--- src/rtl/bnn_pkg.sv ---
// Shared definitions for the activation skew feeder: default geometry and FSM state encoding.
// Purely declarative; no latency or flow control of its own.
package bnn_pkg;

  localparam int DEF_ROWS   = 4;
  localparam int DEF_DATA_W = 16;

  typedef enum logic [1:0] {
    ST_IDLE   = 2'd0,
    ST_STREAM = 2'd1,
    ST_DRAIN  = 2'd2
  } feeder_state_t;

endpackage

--- src/rtl/skew_delay_line.sv ---
// DEPTH-stage valid+data shift line; data is forced to zero on entry whenever valid is low.
// Latency DEPTH cycles, advances every cycle with no backpressure.
module skew_delay_line #(
  parameter int DEPTH  = 1,
  parameter int DATA_W = 16
) (
  input  logic              clk,
  input  logic              rst,
  input  logic              push_valid,
  input  logic [DATA_W-1:0] push_data,
  output logic              valid,
  output logic [DATA_W-1:0] data
);

  logic              vld_q [DEPTH];
  logic [DATA_W-1:0] dat_q [DEPTH];

  always_ff @(posedge clk) begin
    if (rst) begin
      for (int i = 0; i < DEPTH; i++) begin
        vld_q[i] <= 1'b0;
        dat_q[i] <= '0;
      end
    end else begin
      // Gating here keeps every later stage clean, so the output never carries stale words.
      vld_q[0] <= push_valid;
      dat_q[0] <= push_valid ? push_data : '0;
      for (int i = 1; i < DEPTH; i++) begin
        vld_q[i] <= vld_q[i-1];
        dat_q[i] <= dat_q[i-1];
      end
    end
  end

  assign valid = vld_q[DEPTH-1];
  assign data  = dat_q[DEPTH-1];

endmodule

--- src/rtl/act_skew_feeder.sv ---
// Skews an accepted activation vector across ROWS array rows: row r sees its element r+1 cycles after accept.
// Upstream is valid/ready (ready drops for ROWS cycles after a tile's last vector); downstream has no backpressure.
module act_skew_feeder
  import bnn_pkg::*;
#(
  parameter int ROWS   = DEF_ROWS,
  parameter int DATA_W = DEF_DATA_W
) (
  input  logic                         clk,
  input  logic                         rst,
  input  logic                         in_valid,
  output logic                         in_ready,
  input  logic [ROWS-1:0][DATA_W-1:0]  in_data,
  input  logic                         in_last,
  output logic [ROWS-1:0][DATA_W-1:0]  act_out,
  output logic [ROWS-1:0]              act_valid,
  output logic                         busy,
  output logic                         done
);

  localparam int CNT_W = $clog2(ROWS);
  localparam logic [CNT_W-1:0] CNT_LAST = CNT_W'(ROWS - 1);

  feeder_state_t    state_q, state_d;
  logic [CNT_W-1:0] cnt_q, cnt_d;
  logic             accept;

  assign in_ready = (state_q != ST_DRAIN);
  assign accept   = in_valid && in_ready;

  always_ff @(posedge clk) begin
    if (rst) begin
      state_q <= ST_IDLE;
      cnt_q   <= '0;
    end else begin
      state_q <= state_d;
      cnt_q   <= cnt_d;
    end
  end

  always_comb begin
    state_d = state_q;
    cnt_d   = cnt_q;
    busy    = 1'b0;
    done    = 1'b0;
    case (state_q)
      ST_IDLE: begin
        if (accept) begin
          state_d = in_last ? ST_DRAIN : ST_STREAM;
          cnt_d   = '0;
        end
      end
      ST_STREAM: begin
        busy = 1'b1;
        if (accept && in_last) begin
          state_d = ST_DRAIN;
          cnt_d   = '0;
        end
      end
      ST_DRAIN: begin
        busy = 1'b1;
        // The final drain cycle is exactly when the last vector reaches the deepest row.
        if (cnt_q == CNT_LAST) begin
          done    = 1'b1;
          state_d = ST_IDLE;
          cnt_d   = '0;
        end else begin
          cnt_d = cnt_q + 1'b1;
        end
      end
      default: begin
        state_d = ST_IDLE;
        cnt_d   = '0;
      end
    endcase
  end

  for (genvar r = 0; r < ROWS; r++) begin : g_row
    skew_delay_line #(
      .DEPTH  (r + 1),
      .DATA_W (DATA_W)
    ) u_line (
      .clk        (clk),
      .rst        (rst),
      .push_valid (accept),
      .push_data  (in_data[r]),
      .valid      (act_valid[r]),
      .data       (act_out[r])
    );
  end

endmodule

--- config.mk ---
export PLATFORM = asap7
export DESIGN_NAME = act_skew_feeder
export DESIGN_NICKNAME = d
export VERILOG_FILES = /design/src/rtl/bnn_pkg.sv /design/src/rtl/skew_delay_line.sv /design/src/rtl/act_skew_feeder.sv
export SDC_FILE = /design/constraint.sdc
export NUM_CORES = 1
export LEC_CHECK = 0
export BUFFER_PORTS_ARGS = -buffer_cell BUFx2_ASAP7_75t_R
export CAP_MARGIN = 25
export CORE_MARGIN = 1
export CORE_UTILIZATION = 40
export CORNER = BC
export DETAILED_ROUTE_END_ITERATION = 8
export PLACE_DENSITY = 0.63
export SLEW_MARGIN = 20
export SYNTH_ARGS = -nofsm -noshare
export SYNTH_HDL_FRONTEND = slang
export SYNTH_HIERARCHICAL = 1
export SYNTH_MINIMUM_KEEP_SIZE = 0
export SYNTH_SLANG_ARGS = --single-unit
--- constraint.sdc ---
# times in ps, capacitances in fF
create_clock -name clk -period 480 [get_ports clk]
set_input_delay 48 -clock clk [delete_from_list [all_inputs] [get_ports clk]]
set_output_delay 48 -clock clk [all_outputs]
set_load 1 [all_outputs]
==> metrics <==
first-pass GRT wire length 1.74 mm; 1st-pass router iterations 2; largest net degree at the start of global routing 69; routed via count 3812; Horiz. Die Dim 16.4 µm; Post-Syn Instances 506; GR peak layer M3; CTS root buffer BUFx4; CTS resizes 0; CTS tree done; Overflow after GRT 0; layout cell share with drive strength beyond 1 42.1%; commonest non-fill, non-tap cell in the layout BUFx2; Final setup violation count 0; RSZ-0062 raised after global routing false; post-synth top area cell DFFHQNx1; CTS Hold Bufs 28; Crit path largest cell delay roughly 93 ps; CP top delay family simple AND/OR/NAND/NOR gates; YS warnings 38; fin crit period 247 ps; initial core utilization 41.1%; Layout Skew 4.05 ps; GRT Resource Usage Total 5.18%; CP max stage cell AND2x2; Critical Path AT 298 ps; CTS buffer count 17; Worst Path Required 532 ps; CP Max Fanout 68; Relative slew margins 27.6%; CP Class flip-flop to flip-flop; fin nets a little over 700; count of non-filler cells in the finished layout 767; post-DP HPWL 784 µm; Hold Crit Class primary input to flip-flop; Clock Sinks between 150 and 200; commonest non-fill, non-tap cells in the layout 190 x BUFx2, 174 x DFFHQNx1, 102 x NOR2x1, 72 x INVx1, 36 x AND3x4; M4 GRT Util 4.38%; Worst R2R Path Depth 4; Die Y 16.4 µm; status finished, final reports clean; std cell rows 52; Hold Path Depth 2; worst reg2reg setup slack roughly 230 ps; global-route M3 utilization 9.82%; Placer Congestion 0.527; Post-Syn Area 82.5 µm²; Power Density 12100 nW/µm²; Post-CTS Setup Inserts 0; Worst IR Drop VDD roughly 3.8 mV; post-route antenna net violation count 0; Routed Wire Length 1.06 mm; Post-Syn Nets 574; FF+latch count, synth approximately 170; crit path launch type flip-flop; CP Depth 4; worst-margin pin slew ~230 ps; P&R area growth vs syn 21.7%; vias in the first global route around 4000; Final Max Slew Viols 0; clk buf depth 2; crit-path cells INVx3 -> NAND2x1 -> AND2x2 -> AND3x4; fin crit share 51.4%; IO buf count 138; dominant cells by area after synthesis DFFHQNx1 62%, NOR2x1 11%, AND3x4 8.9%; f_max 4050 MHz; mean post-synth cell area 0.163 µm²; htree depth 4; CP Capture Type flip-flop; final hold violation count 0; die area 268 µm²; sum of buffers and inverters on the critical path 1; leak pwr about 59 nW; number of different library cells in the post-synthesis netlist 22; clock insertion delay at the later pin of the skew report 63 ps; M2 GRT Util 8.64%; core area 201 µm²; Post-Place Cells roughly 680; DR DRC count 0; setup_tns 0 ps; Synth top area share 61.5%; via-per-instance ratio 4.97; Initial DRC Count 86; routed len/inst 1.39 µm; register clock-pin slew on the reported worst setup and hold paths 13 ps; ANT cells 0; I/O pin count 139; Seq/Total Area, Yosys approximately three fifths; max-cap violations 0
[logic make-up after synthesis]
group / share of synthesized area, %
buf+inv: 13.1
flops: 61.5
compound gates: 1.15
simple gates: 24.0
xor+xnor: 0.194
[cell type report]
cell class              count  area, µm²
flip-flops and latches    174       50.7
multi-input cells         186       20.9
fillers                   899        101
well taps                 104       3.03
inverters                  77       3.79
clock inverters            10       2.03
repair buffers            195       14.8
clock buffers              21       5.12
[power by group]
| part | switching (W) | internal [W] | leakage [nW] |
|---|---|---|---|
| Sequential | 0.00000745 | 0.000567 | 28.5 |
| Clock | 0.000232 | 0.000327 | 6.06 |
| Combinational | 0.0000374 | 0.0000444 | 24.7 |
[final timing paths]
check,startpoint,to
max,state_q[1]$_SDFFE_PP0P_,g_row[3].u_line/dat_q[0][6]$_SDFF_PP0_
min,in_data[44],g_row[2].u_line/dat_q[0][12]$_SDFF_PP0_
max reg2reg,state_q[1]$_SDFFE_PP0P_,g_row[3].u_line/dat_q[0][6]$_SDFF_PP0_
min reg2reg,g_row[2].u_line/vld_q[0][1]$_SDFF_PP0_,g_row[2].u_line/vld_q[0][2]$_SDFF_PP0_
[metal layers]
metal	routed length [µm]	up-vias	share of wire (%)
M1	-	1754	-
M4	145	89	14
M7	0	-	0
M3	487	200	46
M5	81	0	7.6
M6	0	0	0
M2	349	1769	33
[state kept, by name (all words and copies together), names as in the netlist]
name                flops
g_row.u_line/dat_q    160
cnt_q                   2
g_row.u_line/vld_q     10
state_q                 2
[per-stage QoR]
stage / hold slack (ps) / setup WS (ps) / instance area, µm² / utilization [%] / power, W
2_1_floorplan: 32.6 / 288 / 82.5 / - / 0.000649
3_3_place_gp: 32.9 / 246 / 88.7 / 44.2 / 0.000663
3_5_place_dp: 33.1 / 237 / 89.4 / 44.5 / 0.000665
4_1_cts: 0.484 / 240 / 98.5 / 49.0 / 0.00122
5_1_grt: 0.0321 / 225 / 100 / 50.0 / 0.00125
6_report: 3.86 / 233 / 100 / 50.0 / 0.00122
[Yosys cell counts]
cell and n:
BUFx2 51, OA221x2 1, INVx11 1, INVx3 1, OAI21x1 1, INVx1 72
NAND2x1 1, BUFx4f 8, AND2x2 6, AND3x1 31, INVx8 2, XOR2x2 1
INVx4 1, BUFx12f 8, BUFx6f 2, NOR2x1 102, AND3x4 36, AOI211x1 1
OA211x2 1, DFFHQNx1 174, OA21x2 3, AND4x1 2
Power figures use the tool's default switching activity.
